**config.mk**
```make
export PLATFORM = asap7
export DESIGN_NAME = nbit_spi_rx_buffer
export DESIGN_NICKNAME = d
export VERILOG_FILES = /design/src/rtl/spi_pkg.sv /design/src/rtl/nbit_spi_rx_shifter.sv /design/src/rtl/nbit_spi_rx_buffer.sv
export SDC_FILE = /design/constraint.sdc
export NUM_CORES = 1
export LEC_CHECK = 0
export BUFFER_PORTS_ARGS = -buffer_cell BUFx2_ASAP7_75t_R
export CORE_ASPECT_RATIO = 1.75
export CORE_MARGIN = 2.5
export CORE_UTILIZATION = 34
export CORNER = BC
export DETAILED_ROUTE_END_ITERATION = 8
export SYNTH_ARGS = -nofsm -noshare
export SYNTH_HDL_FRONTEND = slang
export SYNTH_SLANG_ARGS = --single-unit
```
**constraint.sdc**
```tcl
# times in ps, capacitances in fF
create_clock -name i_SCK -period 270 [get_ports i_SCK]
set_clock_uncertainty 20 [all_clocks]
set_input_delay 54 -clock i_SCK [delete_from_list [all_inputs] [get_ports i_SCK]]
set_output_delay 54 -clock i_SCK [all_outputs]
set_load 10 [all_outputs]
```
**src/rtl/spi_pkg.sv**
```systemverilog
// Shared definitions for the SPI receive path: FSM states and counter widths.
package spi_pkg;

    localparam int unsigned SPI_WIDTH_DEFAULT = 8;
    localparam int unsigned SPI_CNT_W         = 5;

    typedef enum logic [1:0] {
        IDLE  = 2'd0,
        SHIFT = 2'd1,
        GAP   = 2'd2
    } spi_state_e;

endpackage

```
**src/rtl/nbit_spi_rx_shifter.sv**
```systemverilog
// Bit counter and MSB-first shift register; flags the cycle in which a byte's last bit arrives.
module nbit_spi_rx_shifter
    import spi_pkg::*;
#(
    parameter int unsigned WIDTH = SPI_WIDTH_DEFAULT
) (
    input  logic             i_SCK,
    input  logic             i_RST,
    input  logic             i_clear,
    input  logic             i_shift,
    input  logic             i_bit,
    output logic [WIDTH-1:0] o_byte,
    output logic             o_done,
    output logic             o_mid_byte
);

    localparam int unsigned BW = (WIDTH > 1) ? $clog2(WIDTH) : 1;

    logic [BW-1:0]    bit_cnt_q, bit_cnt_d, cnt_base;
    logic [WIDTH-2:0] sr_q, sr_d;

    // The completed byte is formed combinationally so the top can latch it on the last bit.
    always_comb begin
        cnt_base  = i_clear ? '0 : bit_cnt_q;
        bit_cnt_d = cnt_base;
        sr_d      = sr_q;
        o_done    = 1'b0;
        o_byte    = {sr_q, i_bit};
        if (i_shift) begin
            sr_d = o_byte[WIDTH-2:0];
            if (cnt_base == BW'(WIDTH - 1)) begin
                o_done    = 1'b1;
                bit_cnt_d = '0;
            end else begin
                bit_cnt_d = cnt_base + 1'b1;
            end
        end
    end

    assign o_mid_byte = (bit_cnt_q != '0);

    always_ff @(posedge i_SCK or negedge i_RST) begin
        if (!i_RST) begin
            bit_cnt_q <= '0;
            sr_q      <= '0;
        end else begin
            bit_cnt_q <= bit_cnt_d;
            sr_q      <= sr_d;
        end
    end

endmodule

```
**src/rtl/nbit_spi_rx_buffer.sv**
```systemverilog
// Multi-byte SPI receiver: frame FSM, packed frame buffer, per-byte D/C flags and status.
// Define SPI_RX_GAP_EN to let frames span CS-high gaps shorter than GAP_CYCLES.
module nbit_spi_rx_buffer
    import spi_pkg::*;
#(
    parameter int unsigned WIDTH      = SPI_WIDTH_DEFAULT,
    parameter int unsigned N          = 8,
    parameter int unsigned GAP_CYCLES = 4
) (
    input  logic                 i_SCK,
    input  logic                 i_RST,
    input  logic                 i_MOSI,
    input  logic                 i_CS,
    input  logic                 i_DC,
    output logic [WIDTH*N-1:0]   o_DATA,
    output logic [N-1:0]         o_DC,
    output logic [WIDTH-1:0]     o_BYTE,
    output logic                 o_BYTE_VALID,
    output logic [SPI_CNT_W-1:0] o_N_received,
    output logic                 o_FRAME_DONE,
    output logic                 o_FRAME_ERR,
    output logic                 o_OVERFLOW
);

    if (WIDTH < 2 || N < 1 || N > 31 || GAP_CYCLES < 1) begin : g_bad_param
        $error("nbit_spi_rx_buffer: unsupported parameter set");
    end

    spi_state_e           state_q, state_d;
    logic [SPI_CNT_W-1:0] n_q, n_d;
    logic [WIDTH*N-1:0]   data_q, data_d;
    logic [N-1:0]         dc_q, dc_d;
    logic [WIDTH-1:0]     byte_q, byte_d;
    logic                 byte_valid_q, byte_valid_d;
    logic                 frame_done_q, frame_done_d;
    logic                 frame_err_q, frame_err_d;
    logic                 overflow_q, overflow_d;

    logic             sh_clear, sh_shift, sh_done, sh_mid;
    logic [WIDTH-1:0] sh_byte;

`ifdef SPI_RX_GAP_EN
    localparam int unsigned GW = $clog2(GAP_CYCLES + 1);
    logic [GW-1:0] gap_cnt_q, gap_cnt_d;
`endif

    nbit_spi_rx_shifter #(
        .WIDTH (WIDTH)
    ) u_shifter (
        .i_SCK      (i_SCK),
        .i_RST      (i_RST),
        .i_clear    (sh_clear),
        .i_shift    (sh_shift),
        .i_bit      (i_MOSI),
        .o_byte     (sh_byte),
        .o_done     (sh_done),
        .o_mid_byte (sh_mid)
    );

    always_comb begin
        state_d      = state_q;
        n_d          = n_q;
        data_d       = data_q;
        dc_d         = dc_q;
        byte_d       = byte_q;
        byte_valid_d = 1'b0;
        frame_done_d = 1'b0;
        frame_err_d  = frame_err_q;
        overflow_d   = overflow_q;
        sh_clear     = 1'b0;
        sh_shift     = 1'b0;
`ifdef SPI_RX_GAP_EN
        gap_cnt_d    = gap_cnt_q;
`endif

        case (state_q)
            IDLE: begin
                if (!i_CS) begin
                    n_d         = '0;
                    data_d      = '0;
                    dc_d        = '0;
                    frame_err_d = 1'b0;
                    overflow_d  = 1'b0;
                    sh_clear    = 1'b1;
                    sh_shift    = 1'b1;
                    state_d     = SHIFT;
                end
            end
            SHIFT: begin
                if (!i_CS) begin
                    sh_shift = 1'b1;
                end else begin
                    if (sh_mid) begin
                        frame_err_d = 1'b1;
                        sh_clear    = 1'b1;
                    end
`ifdef SPI_RX_GAP_EN
                    if (GAP_CYCLES <= 1) begin
                        frame_done_d = (n_q != '0);
                        state_d      = IDLE;
                    end else begin
                        gap_cnt_d = GW'(1);
                        state_d   = GAP;
                    end
`else
                    frame_done_d = (n_q != '0);
                    state_d      = IDLE;
`endif
                end
            end
`ifdef SPI_RX_GAP_EN
            GAP: begin
                if (!i_CS) begin
                    sh_shift  = 1'b1;
                    gap_cnt_d = '0;
                    state_d   = SHIFT;
                end else if (gap_cnt_q == GW'(GAP_CYCLES - 1)) begin
                    frame_done_d = (n_q != '0);
                    state_d      = IDLE;
                end else begin
                    gap_cnt_d = gap_cnt_q + 1'b1;
                end
            end
`endif
            default: state_d = IDLE;
        endcase

        // Slot index uses n_d so a byte completing on the frame's first cycle lands in slot 0.
        if (sh_done) begin
            byte_d       = sh_byte;
            byte_valid_d = 1'b1;
            if (n_d < SPI_CNT_W'(N)) begin
                for (int unsigned i = 0; i < N; i++) begin
                    if (n_d == SPI_CNT_W'(i)) begin
                        data_d[WIDTH*(N-i)-1 -: WIDTH] = sh_byte;
                        dc_d[N-1-i]                    = i_DC;
                    end
                end
                n_d = n_d + 1'b1;
            end else begin
                overflow_d = 1'b1;
            end
        end
    end

    always_ff @(posedge i_SCK or negedge i_RST) begin
        if (!i_RST) begin
            state_q      <= IDLE;
            n_q          <= '0;
            data_q       <= '0;
            dc_q         <= '0;
            byte_q       <= '0;
            byte_valid_q <= 1'b0;
            frame_done_q <= 1'b0;
            frame_err_q  <= 1'b0;
            overflow_q   <= 1'b0;
`ifdef SPI_RX_GAP_EN
            gap_cnt_q    <= '0;
`endif
        end else begin
            state_q      <= state_d;
            n_q          <= n_d;
            data_q       <= data_d;
            dc_q         <= dc_d;
            byte_q       <= byte_d;
            byte_valid_q <= byte_valid_d;
            frame_done_q <= frame_done_d;
            frame_err_q  <= frame_err_d;
            overflow_q   <= overflow_d;
`ifdef SPI_RX_GAP_EN
            gap_cnt_q    <= gap_cnt_d;
`endif
        end
    end

    assign o_DATA       = data_q;
    assign o_DC         = dc_q;
    assign o_BYTE       = byte_q;
    assign o_BYTE_VALID = byte_valid_q;
    assign o_N_received = n_q;
    assign o_FRAME_DONE = frame_done_q;
    assign o_FRAME_ERR  = frame_err_q;
    assign o_OVERFLOW   = overflow_q;

endmodule
```
## After elaboration in Yosys (flattened, before gate mapping)

Cells that the tools add are included.
Widths: inputs -> output; s select.

- Register bits: 101
- Input bits: 5
- Output and inout bits: 89
- Word-level logic and storage cells: 86

- Mux-type cells: 52
- Add/sub/neg operators: 2
- Reduce and logical (&&, ||, !) cells: 8
- $lt $le $gt $ge: 1
- Eq/ne operators: 12

Operators with widths:

| operator | number |
|---|---|
| $mux 64 | 4 |
| $mux 8 | 12 |
| $mux 1 | 24 |
| $eq 5x3->1 const B | 4 |
| $mux 5 | 4 |
| $eq 5x2->1 const B | 2 |
| $mux 3 | 3 |
| $ne 2x2->1 const B | 3 |
| $add 5x1->5 const B | 1 |
| $eq 5x1->1 const B | 1 |
| $logic_not 5->1 | 1 |
| $lt 5x4->1 const B | 1 |
| $reduce_bool 5->1 | 1 |
| $mux 2 | 2 |
| $pmux 1 s2 | 2 |
| $pmux 2 s2 | 1 |
| $reduce_and 4->1 | 1 |
| $add 3x1->3 const B | 1 |
| $eq 3x3->1 const B | 1 |
| $reduce_bool 3->1 | 1 |
| $eq 2x1->1 const B | 1 |
| $logic_not 2->1 | 1 |
| $reduce_and 2->1 | 1 |
| $reduce_bool 2->1 | 1 |
| $reduce_or 2->1 | 1 |

## Longest topological paths before layout

Gate-level depths: netlist of the first run.

- Depth after elaboration: 9
- Gate-level depth with buffers: 7
- Depth with buffers taken out: 5

## Hierarchy

A second synthesis of the first run with hierarchy kept.

- Cell total of the unflattened synthesis: 447
- Area total of the unflattened synthesis: 68.774 um^2

By module, submodules not included:

| module | cells an instance | area an instance (um^2) | times used | seq. area each (um^2) |
|---|---|---|---|---|
| nbit_spi_rx_buffer | 397 | 61.688 | 1 | 34.117 |
| nbit_spi_rx_shifter | 50 | 7.086 | 1 | 3.791 |

## Least setup slack after synthesis of the first run

OpenSTA, ideal clock, no wires.

- Kind: register to register
- Start point: register n_q[0], in the netlist o_N_received[0]
- End point: register data_q[8], in the netlist o_DATA[8]
- Period minus slack after synthesis: 235.3 ps
- Data arrival time: 200.5 ps
- Path buffers: 2
- Setup time: 14.8 ps
- Data required time: 235.2 ps
- Cell stages (with the launch flop): 7
- Path slack: 34.7 ps
- Cells stage by stage: DFFASRHQNx1 -> BUFx2 -> INVx1 -> NOR3x1 -> BUFx2 -> NAND2x1 -> AO21x1

- Cells in the longest elaborated chain, start to end: 6
- Elaborated cells on any way between the ends: 7
- Classes of those cells: order compare: 1; eq/ne: 1; mux: 5

Ends and longest elaborated chain:

| element | RTL line | text |
|---|---|---|
| from (decl) | nbit_spi_rx_buffer.sv:30 | `logic [SPI_CNT_W-1:0] n_q, n_d;` |
| from (signal assigned) | nbit_spi_rx_buffer.sv:162 | `n_q <= n_d;` |
| $mux 5 | nbit_spi_rx_buffer.sv:78 | `if (!i_CS) begin` |
| $mux 5 * | nbit_spi_rx_buffer.sv:76 | `case (state_q)` |
| branches (longest 2 deep; another with $lt 5x4->1) | - |  |
| $mux 64 * | nbit_spi_rx_buffer.sv:132 | `if (n_d < SPI_CNT_W'(N)) begin` |
| $mux 64 * | nbit_spi_rx_buffer.sv:129 | `if (sh_done) begin` |
| via data_d[8] | nbit_spi_rx_buffer.sv:31 | `logic [WIDTH*N-1:0] data_q, data_d;` |
| to (signal assigned) | nbit_spi_rx_buffer.sv:163 | `data_q <= data_d;` |
| to (decl) | nbit_spi_rx_buffer.sv:31 |  |

Mark *: on every way through the listed nets, which the timed path passes.
A chain may end at the register's enable or synchronous reset.

## Worst setup path in the final report of the first run

- Start point: register n_q[2], in the netlist o_N_received[2]
- End point: output o_N_received[2]

RTL lines:

| element | RTL line | text |
|---|---|---|
| to (decl) | nbit_spi_rx_buffer.sv:19 | `output logic [SPI_CNT_W-1:0] o_N_received,` |

No word-level cell between the ends.

==> results.md, run 1 <==
- Dominant cell type by area after synthesis: DFFASRHQNx1
- Syn_area_per_cell: 0.145 µm²
- Setup TNS: 0 ps
- Part of the power in the clock network: 0.415
- Sequential share of the synthesized area: 0.536
- Most frequent cells after synthesis: INVx1 (101), DFFASRHQNx1 (100), AO21x1 (48)
- Die X: 15.9 µm
- Maximum VDD drop: 5.26 mV
- Cell Area, Synth: 70.7 µm²
- Status: finished, final reports clean
- RSZ-0062 raised after global routing: false
- Final cycle utilization of the critical path: 0.956
- Count of final setup violators: 0
- Hold Fails Final Rpt: 0
- Longest Clk Path Bufs: 2
- Main flop type after synthesis: DFFASRHQNx1
- Most common cell in the netlist: INVx1
- I/O Buffers: 93
- Register share of total power: 0.422
- # rows: 69
- Internal: 0.562 mW
- Routed length per instance: 2.33 µm
- Switching power: 0.312 mW
- NumNets Final: 678
- Sw Share: 0.357
- Root buffer cell: BUFx4
- Clock sink total: 100
- Number of buffers created by CTS: 9
- Hold/Removal Path Class: in -> async
- CTS tree: done
- Critical Path Fanout Max: 12
- Die height: 24.1 µm
- CP endpoint kind: output port
- Synth top area cells: DFFASRHQNx1 (54%), INVx1 (6.3%), AO21x1 (5.9%)
- Power Dens Cells: 10100 mW/mm²
- Combinational power share: 0.163
- Warnings from Yosys: 1
- Synth-to-Final Area Change: 22.7%
- Largest net degree at the start of global routing: 53
- Reg clk slew, reported paths: 21 ps
- First-pass GRT wire length: 2.85 mm
- Routability cong.: 0.575
- 1st-iter DRT viols: 98
- Post-DP HPWL: 1.44 mm
- IO Pins: 94
- Clock network latency to the later pin of the worst-skew pair: 51 ps
- CP required: 196 ps
- ANT nets after route: 0
- DR DRC count: 0
- Critical Setup Path Class: reg -> out
- Static leakage: 42.0 nW
- Post-synthesis cell type count: 24
- Max-Cap Viols: 0
- Synth top area share: 0.536
- Initial core utilization: 0.349
- Min Tclk post-route: 258 ps
- Post-CTS setup repair buffer count: 0
- 1st-pass router iterations: 4
- Via count: 5181
- H-tree levels: 3
- Synth Instances: 488
- Least-Margin Pin Slew: 102 ps
- Die area: 383 µm²
- Post-synth ARST share: 1.00
- Yosys reg bits: 100
- Global route overflow: 0
- Critical Path AT: 184 ps
- Vias in the first global route: 4956
- Share of post-route cells with drive strength above 1: 0.300
- Max Freq: 3.88 GHz
- Total track usage: 0.0596
- Final Max Slew Viols: 0
- Worst hold slack: 4.17 ps
- Core Footprint: 202 µm²
- Max transition margin: 0.682
- WL final: 1.90 mm
- Diode count: 0
- Crit start category: register
- Vias per std cell: 6.36
[per-layer routing]
metal / track usage / vias to the layer above / wire length, µm
M3: 0.131 / 324 / 1030
M6: 0 / 0 / 0
M4: 0.0233 / 58 / 174
M7: 0 / - / 0
M1: - / 1877 / -
M5: 0.0194 / 0 / 70
M2: 0.114 / 2922 / 628
[critical path, stage by stage, from the launching register on]
cell	delay, ps
DFFASRHQNx1	62
INVx1	15
BUFx3	22
BUFx2	30
[cell type report]
type,instances,area (µm²)
Fill cell,1092,116
Sequential cell,100,37.9
Multi-Input combinational cell,247,25.2
Timing Repair Buffer,114,8.78
Inverter,101,4.42
Tie cell,100,4.37
Tap cell,138,4.02
Clock buffer,13,1.79
Clock inverter,2,0.160
[registers in the layout, indices dropped and copies added, names as in the netlist]
name / count
o_N_received: 5
o_DC: 8
state_q: 1
o_FRAME_DONE: 1
u_shifter.bit_cnt_q: 3
o_BYTE: 8
o_BYTE_VALID: 1
u_shifter.sr_q: 7
o_DATA: 64
o_FRAME_ERR: 1
o_OVERFLOW: 1
[power by group through the flow]
| stage | Sequential (mW) | Combinational [mW] | Clock (mW) |
|---|---|---|---|
| final | 0.368 | 0.143 | 0.363 |
| after CTS | 0.368 | 0.143 | 0.365 |
| after floorplan | 0.369 | 0.115 | 0 |
| after detailed placement | 0.379 | 0.143 | 0 |
| after global routing | 0.369 | 0.150 | 0.380 |
| after global placement | 0.380 | 0.142 | 0 |
[per-stage QoR]
stage	cell area [µm²]	instances	utilization	setup slack [ps]	total power, mW
after floorplan	75.0	587	-	34.7	0.484
after detailed placement	84.7	799	0.419	21.4	0.522
after global placement	84.7	799	0.419	24.2	0.521
after global routing	86.7	815	0.429	5.04	0.899
final	86.7	815	0.429	12.0	0.874
after CTS	86.7	815	0.429	11.5	0.877
[layout by cell type (no fill, tap or decap), types with 5 or more instances in the layout]
cell type    instances
BUFx3               17
OR2x2                9
OR3x1                5
BUFx2               94
OAI21x1             29
BUFx4                9
AO221x1             14
OA21x2              22
AO21x2               8
OA211x2             19
NAND2x1             17
AND3x1              25
AND2x2              14
INVx1              101
DFFASRHQNx1        100
OR4x1               21
AO21x1              48
TIEHIx1            100
[kinds of logic after synthesis]
logic type      after synthesis  synth area share
compound gates              144             0.219
buf+inv                     140             0.106
simple gates                101             0.134
flops                       100             0.536
xor+xnor                      2           0.00454
other cells                   1          0.000619
[timing repair]
item | 4_1_cts | 5_1_grt
hold endpoints to repair | 6 | 0
endpoints found under the setup margin | 0 | 0
hold buffers | 1 | 0
gates resized for setup | 0 | 0
[worst paths after layout]
check | cells past startpoint | slack (ps) | startpoint | end
max in group asynchronous | 3 | 188 | i_RST | o_DATA[9]
max | 3 | 12 | o_N_received[2] | o_N_received[2]
min reg2reg | 1 | 29 | u_shifter.sr_q[0] | o_DATA[17]
min in group i_SCK | 2 | 10 | i_DC | o_DC[4]
min | 3 | 4 | i_RST | o_BYTE_VALID
max reg2reg | 6 | 22 | u_shifter.bit_cnt_q[2] | o_DC[2]
(Power assumes the default switching activity.)
==> run 2, diff against run 1 <==
- MAX_ROUTING_LAYER: unset -> M5
==> run 2 against run 1 <==
Effect of this change:
- combinational power about the same
- critical path depth is 1 lower
- sequential power barely moved
- cell area fell by 0.13%
- flip-flop and latch count did not move
- first-iteration DRC count rose by 9.2%
- die area did not move
- via count shrank 0.50%
- core utilization decreased by 0.058 points
- global-route usage is 1.7 points higher
- total power decreased by 1.7%
- sequential share of layout area increased by 0.059 points
==> results.md, run 2 (synthesis gave the netlist of run 1 again) <==
- Die area: 383 µm² (unchanged)
- DP Cell Count: 799 (unchanged)
- Share of post-route cells with drive strength above 1: 0.301 (+0.00148)
- Critical Path AT: 181 ps (-3 ps)
- Routed length per instance: 2.31 µm (-1.2%)
- Power Dens Cells: 9930 mW/mm² (-1.5%)
- Least-Margin Pin Slew: 101 ps (-1.08 ps)
- Hold/Removal Path Class: in -> async
- Total track usage: 0.0763 (+0.0166)
- Post-DP HPWL: 1.44 mm (+0.31%)
- Fillers: 1099 (+0.64%)
- Critical Setup Path Class: reg -> out
- Crit start category: register
- Flip-flop count of the largest register after layout: 64 (unchanged)
- Clock sink total: 100 (unchanged)
- Hold Fails Final Rpt: 0 (unchanged)
- Global route overflow: 0 (unchanged)
- Post-CTS setup repair buffer count: 0 (unchanged)
- Status: finished, final reports clean
- Via count: 5155 (-0.50%)
- H-tree levels: 3 (unchanged)
- Reg clk slew, reported paths: 21 ps (about the same)
- # rows: 69 (unchanged)
- Die X: 15.9 µm (unchanged)
- Vias in the first global route: 4760 (-4.0%)
- CP endpoint kind: output port
- Finished Cell Area: 86.6 µm² (-0.13%)
- M4 WL post-DR: 168 µm (-3.4%)
- Initial core utilization: 0.349 (unchanged)
- Vias per std cell: 6.33 (-0.50%)
- Root buffer cell: BUFx4
- IO Pins: 94 (unchanged)
- Pwr Total: 0.860 mW (-1.7%)
- Post-route insts no fill: 815 (unchanged)
- RSZ-0062 raised after global routing: false
- Clock network latency to the later pin of the worst-skew pair: 49 ps (about the same)
- Count of final setup violators: 0 (unchanged)
- Maximum VDD drop: 4.28 mV (-19%)
- Longest Clk Path Bufs: 2 (unchanged)
- Cell area after placement: 84.6 µm² (about the same)
- Max-Cap Viols: 0 (unchanged)
- Number of buffers created by CTS: 9 (unchanged)
- Routability cong.: 0.615 (+6.8%)
- NumNets Final: 678 (unchanged)
- ANT nets after route: 0 (unchanged)
- Final cycle utilization of the critical path: 0.943 (-0.0123)
- WL final: 1.88 mm (-1.2%)
- M2 Routed Length: 636 µm (+1.3%)
- Core Footprint: 202 µm² (unchanged)
- R2r setup slk: 20 ps (-2 ps)
- Critical Path Fanout Max: 9 (-3)
- DR DRC count: 0 (unchanged)
- Static leakage: 41.8 nW (-0.45%)
- Largest net degree at the start of global routing: 38 (-28%)
- Max transition margin: 0.685 (+0.00338)
- Wire length on M3: 1.01 mm (-2.0%)
- Max Freq: 3.93 GHz (+1.3%)
- CP required: 196 ps (about the same)
- 1st-iter DRT viols: 107 (+9.2%)
- I/O Buffers: 93 (unchanged)
- Worst hold slack: 9.59 ps (+5.42 ps)
- Final Max Slew Viols: 0 (unchanged)
- 1st-pass router iterations: 4 (unchanged)
- Setup TNS: 0 ps (unchanged)
- First-pass GRT wire length: 2.81 mm (-1.3%)
- Synth-to-Final Area Change: 22.5%
- CTS tree: done
- Die height: 24.1 µm (unchanged)
- Min Tclk post-route: 255 ps (-3.32 ps)
- Diode count: 0 (unchanged)
- Most frequent cells in the layout: INVx1 (100), DFFASRHQNx1 (100), TIEHIx1 (100)
==> run 2: cell count changes in the layout (fill, tap and decap cells not counted) <==
cell	change
INVx2	+1
BUFx2	+2
BUFx3	+1
BUFx6f	-1
BUFx8	+1
INVx4	-1
BUFx12	-1
INVx1	-1
INVx3	-1
==> run 2: worst paths after layout <==
path	start	end	depth (start not counted)
max	o_N_received[0]	o_N_received[0]	2
min	i_RST	o_BYTE[2]	2
max reg2reg	u_shifter.bit_cnt_q[2]	o_DC[1]	6
min reg2reg	u_shifter.sr_q[0]	o_DATA[17]	1
max in group asynchronous	i_RST	o_DATA[49]	3
min in group i_SCK	i_DC	o_DC[3]	2
==> run 2: power breakdown <==
group / internal (mW) / switching (mW)
registers: 0.349 / 0.0197
logic: 0.0380 / 0.104
clock network: 0.172 / 0.177
total: 0.559 / 0.300
==> run 2: final cells by class <==
class | instances | area, µm² | area share
repair buffers | 114 | 8.72 | 0.101
clock buffers | 15 | 1.88 | 0.0217
multi-input cells | 247 | 25.2 | 0.292
inverters | 101 | 4.43 | 0.0512
well taps | 138 | 4.02 | 0.0465
tie cells | 100 | 4.37 | 0.0505
flip-flops and latches | 100 | 37.9 | 0.438
==> run 2: critical path: stages, from the launching register on <==
cell and delay (ps):
DFFASRHQNx1 69, INVx1 28, BUFx2 32
==> run 2: timing repair <==
action	CTS	global route
setup endpoints to repair	0	1
hold buffers	1	0
gates resized for setup	0	1
endpoints found under the hold margin	18	0
==> run 2: metrics by stage <==
step                      setup WS [ps]   util
after floorplan                    34.7      -
after global placement             24.2  0.418
after detailed placement           21.2  0.418
after CTS                          2.08  0.428
after global routing               8.09  0.428
final                              15.3  0.428
==> run 2: per-layer routing <==
layer,GRT usage,vias up,part of all wire
M1,-,1877,-
M3,0.128,293,0.54
M2,0.117,2918,0.34
M4,0.0194,67,0.089
M7,-,-,0
M5,0.0174,0,0.035
M6,-,0,0
==> run 3, diff against run 2 <==
- ABC_AREA: unset -> 1
==> run 3 against run 2 <==
Effect of this change:
- the run now ends with negative setup slack unresolved
- sequential share of layout area down 7.5 points
- cell area up 21%
- final cell count grew 21%
- die area increased by 18%
- via count is 12% higher
- worst setup slack lost 16 ps
- area after synthesis grew 25%
- non-clock buffer count rose by 2
- largest power group unchanged
==> results.md, run 3 <==
- Status: finished with violations
- Failing checks: negative setup slack
- I/O Buffers: 93 (unchanged)
- Dominant cell type by area after synthesis: DFFASRHQNx1
- First-pass GRT wire length: 3.24 mm (+15%)
- Initial core utilization: 0.346 (-0.00321)
- CP endpoint kind: register
- Number of buffers created by CTS: 9 (unchanged)
- Register share of total power: 0.425 (-0.004)
- Sw Share: 0.386 (+0.0367)
- Via count: 5790 (+12%)
- Sequential share of the synthesized area: 0.428 (-0.109)
- CP required: 286 ps (+90 ps)
- Max transition margin: 0.548 (-0.138)
- # rows: 78 (+13%)
- Syn_area_per_cell: 0.137 µm² (-5.4%)
- Max-Cap Viols: 0 (unchanged)
- Post-DP HPWL: 1.60 mm (+11%)
- Fillers: 1377 (+25%)
- NumNets Final: 833 (+23%)
- IO Pins: 94 (unchanged)
- Crit start category: register
- Diode count: 0 (unchanged)
- Share of post-route cells with drive strength above 1: 0.208 (-0.0936)
- Clock network latency to the later pin of the worst-skew pair: 50 ps (about the same)
- Max Freq: 3.70 GHz (-5.9%)
- Count of final setup violators: 3 (+3)
- Hold_buf cts: 0 (-1)
- Dpl ws: 10.8 ps (-10.4 ps)
- Post-CTS setup repair buffer count: 0 (unchanged)
- Part of the power in the clock network: 0.405 (about the same)
- Reg clk slew, reported paths: 21 ps (about the same)
- Total track usage: 0.0747 (-0.00158)
- 1st-pass router iterations: 2 (-2)
- H-tree levels: 3 (unchanged)
- Least-Margin Pin Slew: 145 ps (+44.0 ps)
- Internal: 0.514 mW (-8.1%)
- Largest net degree at the start of global routing: 42 (+11%)
- Global route overflow: 0 (unchanged)
- Most frequent cells in the layout: NAND2x1 (121), INVx1 (102), DFFASRHQNx1 (100), TIEHIx1 (100), BUFx2 (94)
- Synth top area share: 0.428 (-0.109)
- Die height: 26.4 µm (+9.5%)
- Synth-to-Final Area Change: 18.0%
- Combinational power share: 0.170 (+0.005)
- Post-synthesis cell type count: 30 (+25%)
- Final cycle utilization of the critical path: 1.00 (+0.0589)
- M4 WL post-DR: 183 µm (+8.9%)
- Synth top area cells: DFFASRHQNx1 (43%), NAND2x1 (12%), OAI21x1 (8.7%)
- Routability cong.: 0.599 (-2.5%)
- Final Max Slew Viols: 0 (unchanged)
- Post-route insts no fill: 989 (+21%)
- Most common cell after layout, fill and taps aside: NAND2x1
- Critical Path AT: 287 ps (+106 ps)
- Hold Fails Final Rpt: 0 (unchanged)
- Main flop type after synthesis: DFFASRHQNx1
- Root buffer cell: BUFx4
- Critical Setup Path Class: reg -> reg
- Switching power: 0.323 mW (+7.6%)
- Vias per std cell: 5.85 (-7.4%)
- RSZ-0062 raised after global routing: false
- Wire length on M3: 1.11 mm (+10%)
- Core Footprint: 256 µm² (+27%)
- Slack of the critical path: -0.580 ps (-15.9 ps)
- 1st-iter DRT viols: 127 (+19%)
- WL final: 2.12 mm (+13%)
- Setup TNS: -0.942 ps (-0.942 ps)
- Pwr Total: 0.837 mW (-2.7%)
- CTS resizes: 0 (unchanged)
- Min Tclk post-route: 271 ps (+15.9 ps)
- Routed length per instance: 2.14 µm (-7.1%)
- ANT nets after route: 0 (unchanged)
- Flip-flop count of the largest register after layout: 64 (unchanged)
- Multi-input gate area: 41.7 µm² (+65%)
- Post-synth ARST share: 1.00 (unchanged)
- Synth Instances: 647 (+33%)
- M2 Routed Length: 755 µm (+19%)
- Power Dens Cells: 8000 mW/mm² (-19%)
- DR DRC count: 0 (unchanged)
- CTS tree: done
- DP Cell Count: 973 (+22%)
- Die area: 453 µm² (+18%)
- Vias in the first global route: 5506 (+16%)
- Cell Area, Synth: 88.6 µm² (+25%)
- Longest Clk Path Bufs: 2 (unchanged)
- Warnings from Yosys: 1 (unchanged)
- Die X: 17.2 µm (+8.2%)
- Clock sink total: 100 (unchanged)
- Static leakage: 49.9 nW (+19%)
- Yosys reg bits: 100 (unchanged)
- Critical Path Fanout Max: 41 (+32)
- Most frequent cells after synthesis: NAND2x1 (121), INVx1 (102), DFFASRHQNx1 (100)
- Maximum VDD drop: 2.40 mV (-44%)
- Hold/Removal Path Class: in -> async
- FF+latch area: 37.9 µm² (unchanged)
- Most common cell in the netlist: NAND2x1
run 3: path summary, 6_finish.rpt:
check | startpoint | end | slack (ps) | depth (start not counted)
max in group asynchronous | i_RST | o_DATA[45] | 161 | 2
min reg2reg | o_FRAME_ERR | o_FRAME_ERR | 21 | 1
max | state_q[0] | o_DATA[62] | -0.6 | 6
min in group i_SCK | i_MOSI | o_DATA[16] | 6 | 3
max reg2reg | state_q[0] | o_DATA[62] | -0.6 | 6
min | i_RST | o_DATA[6] | 0.5 | 1
run 3: logic make-up after synthesis:
kind of cell	count (synthesis)	share of synthesized area
AOI/OAI and AO/OA	115	0.146
buffers and inverters	152	0.102
DFF	100	0.428
other	1	0.000494
and+or+nand+nor	279	0.324
run 3: area by class of cell:
cell class,count,area share
Timing Repair Buffer,116,0.0902
Clock inverter,3,0.00209
Multi-Input combinational cell,394,0.399
Sequential cell,100,0.363
Tie cell,100,0.0418
Clock buffer,13,0.0151
Inverter,107,0.0456
Tap cell,156,0.0435
run 3: power groups by stage:
stage / Clock, mW / Sequential [mW] / Combinational, mW
floorplan: 0 / 0.351 / 0.123
global placement: 0 / 0.367 / 0.143
detailed placement: 0 / 0.367 / 0.143
CTS: 0.343 / 0.356 / 0.143
global route: 0.362 / 0.357 / 0.149
finish: 0.339 / 0.356 / 0.142
run 3: metal layers:
metal	track usage	part of all wire	vias to the layer above
M1	-	-	2229
M2	0.113	0.36	3246
M3	0.123	0.52	256
M4	0.0230	0.086	59
M5	0.0182	0.033	0
M6	-	0	0
M7	-	0	-
run 3: worst max-delay path, stage by stage, from the launching register on:
cell and delay [ps]:
DFFASRHQNx1 52, INVx3 16, NOR2x2 13, BUFx6f 21, OAI21x1 62, NAND2x1 13, NAND2x1 13
run 3: stage by stage:
step                      utilization  hold slack [ps]  instance area, µm²
after floorplan                     -             17.1                92.9
after global placement          0.402             22.4                 103
after detailed placement        0.402             22.2                 103
after CTS                       0.409            0.480                 105
after global routing            0.409            0.252                 105
final                           0.409            0.459                 105
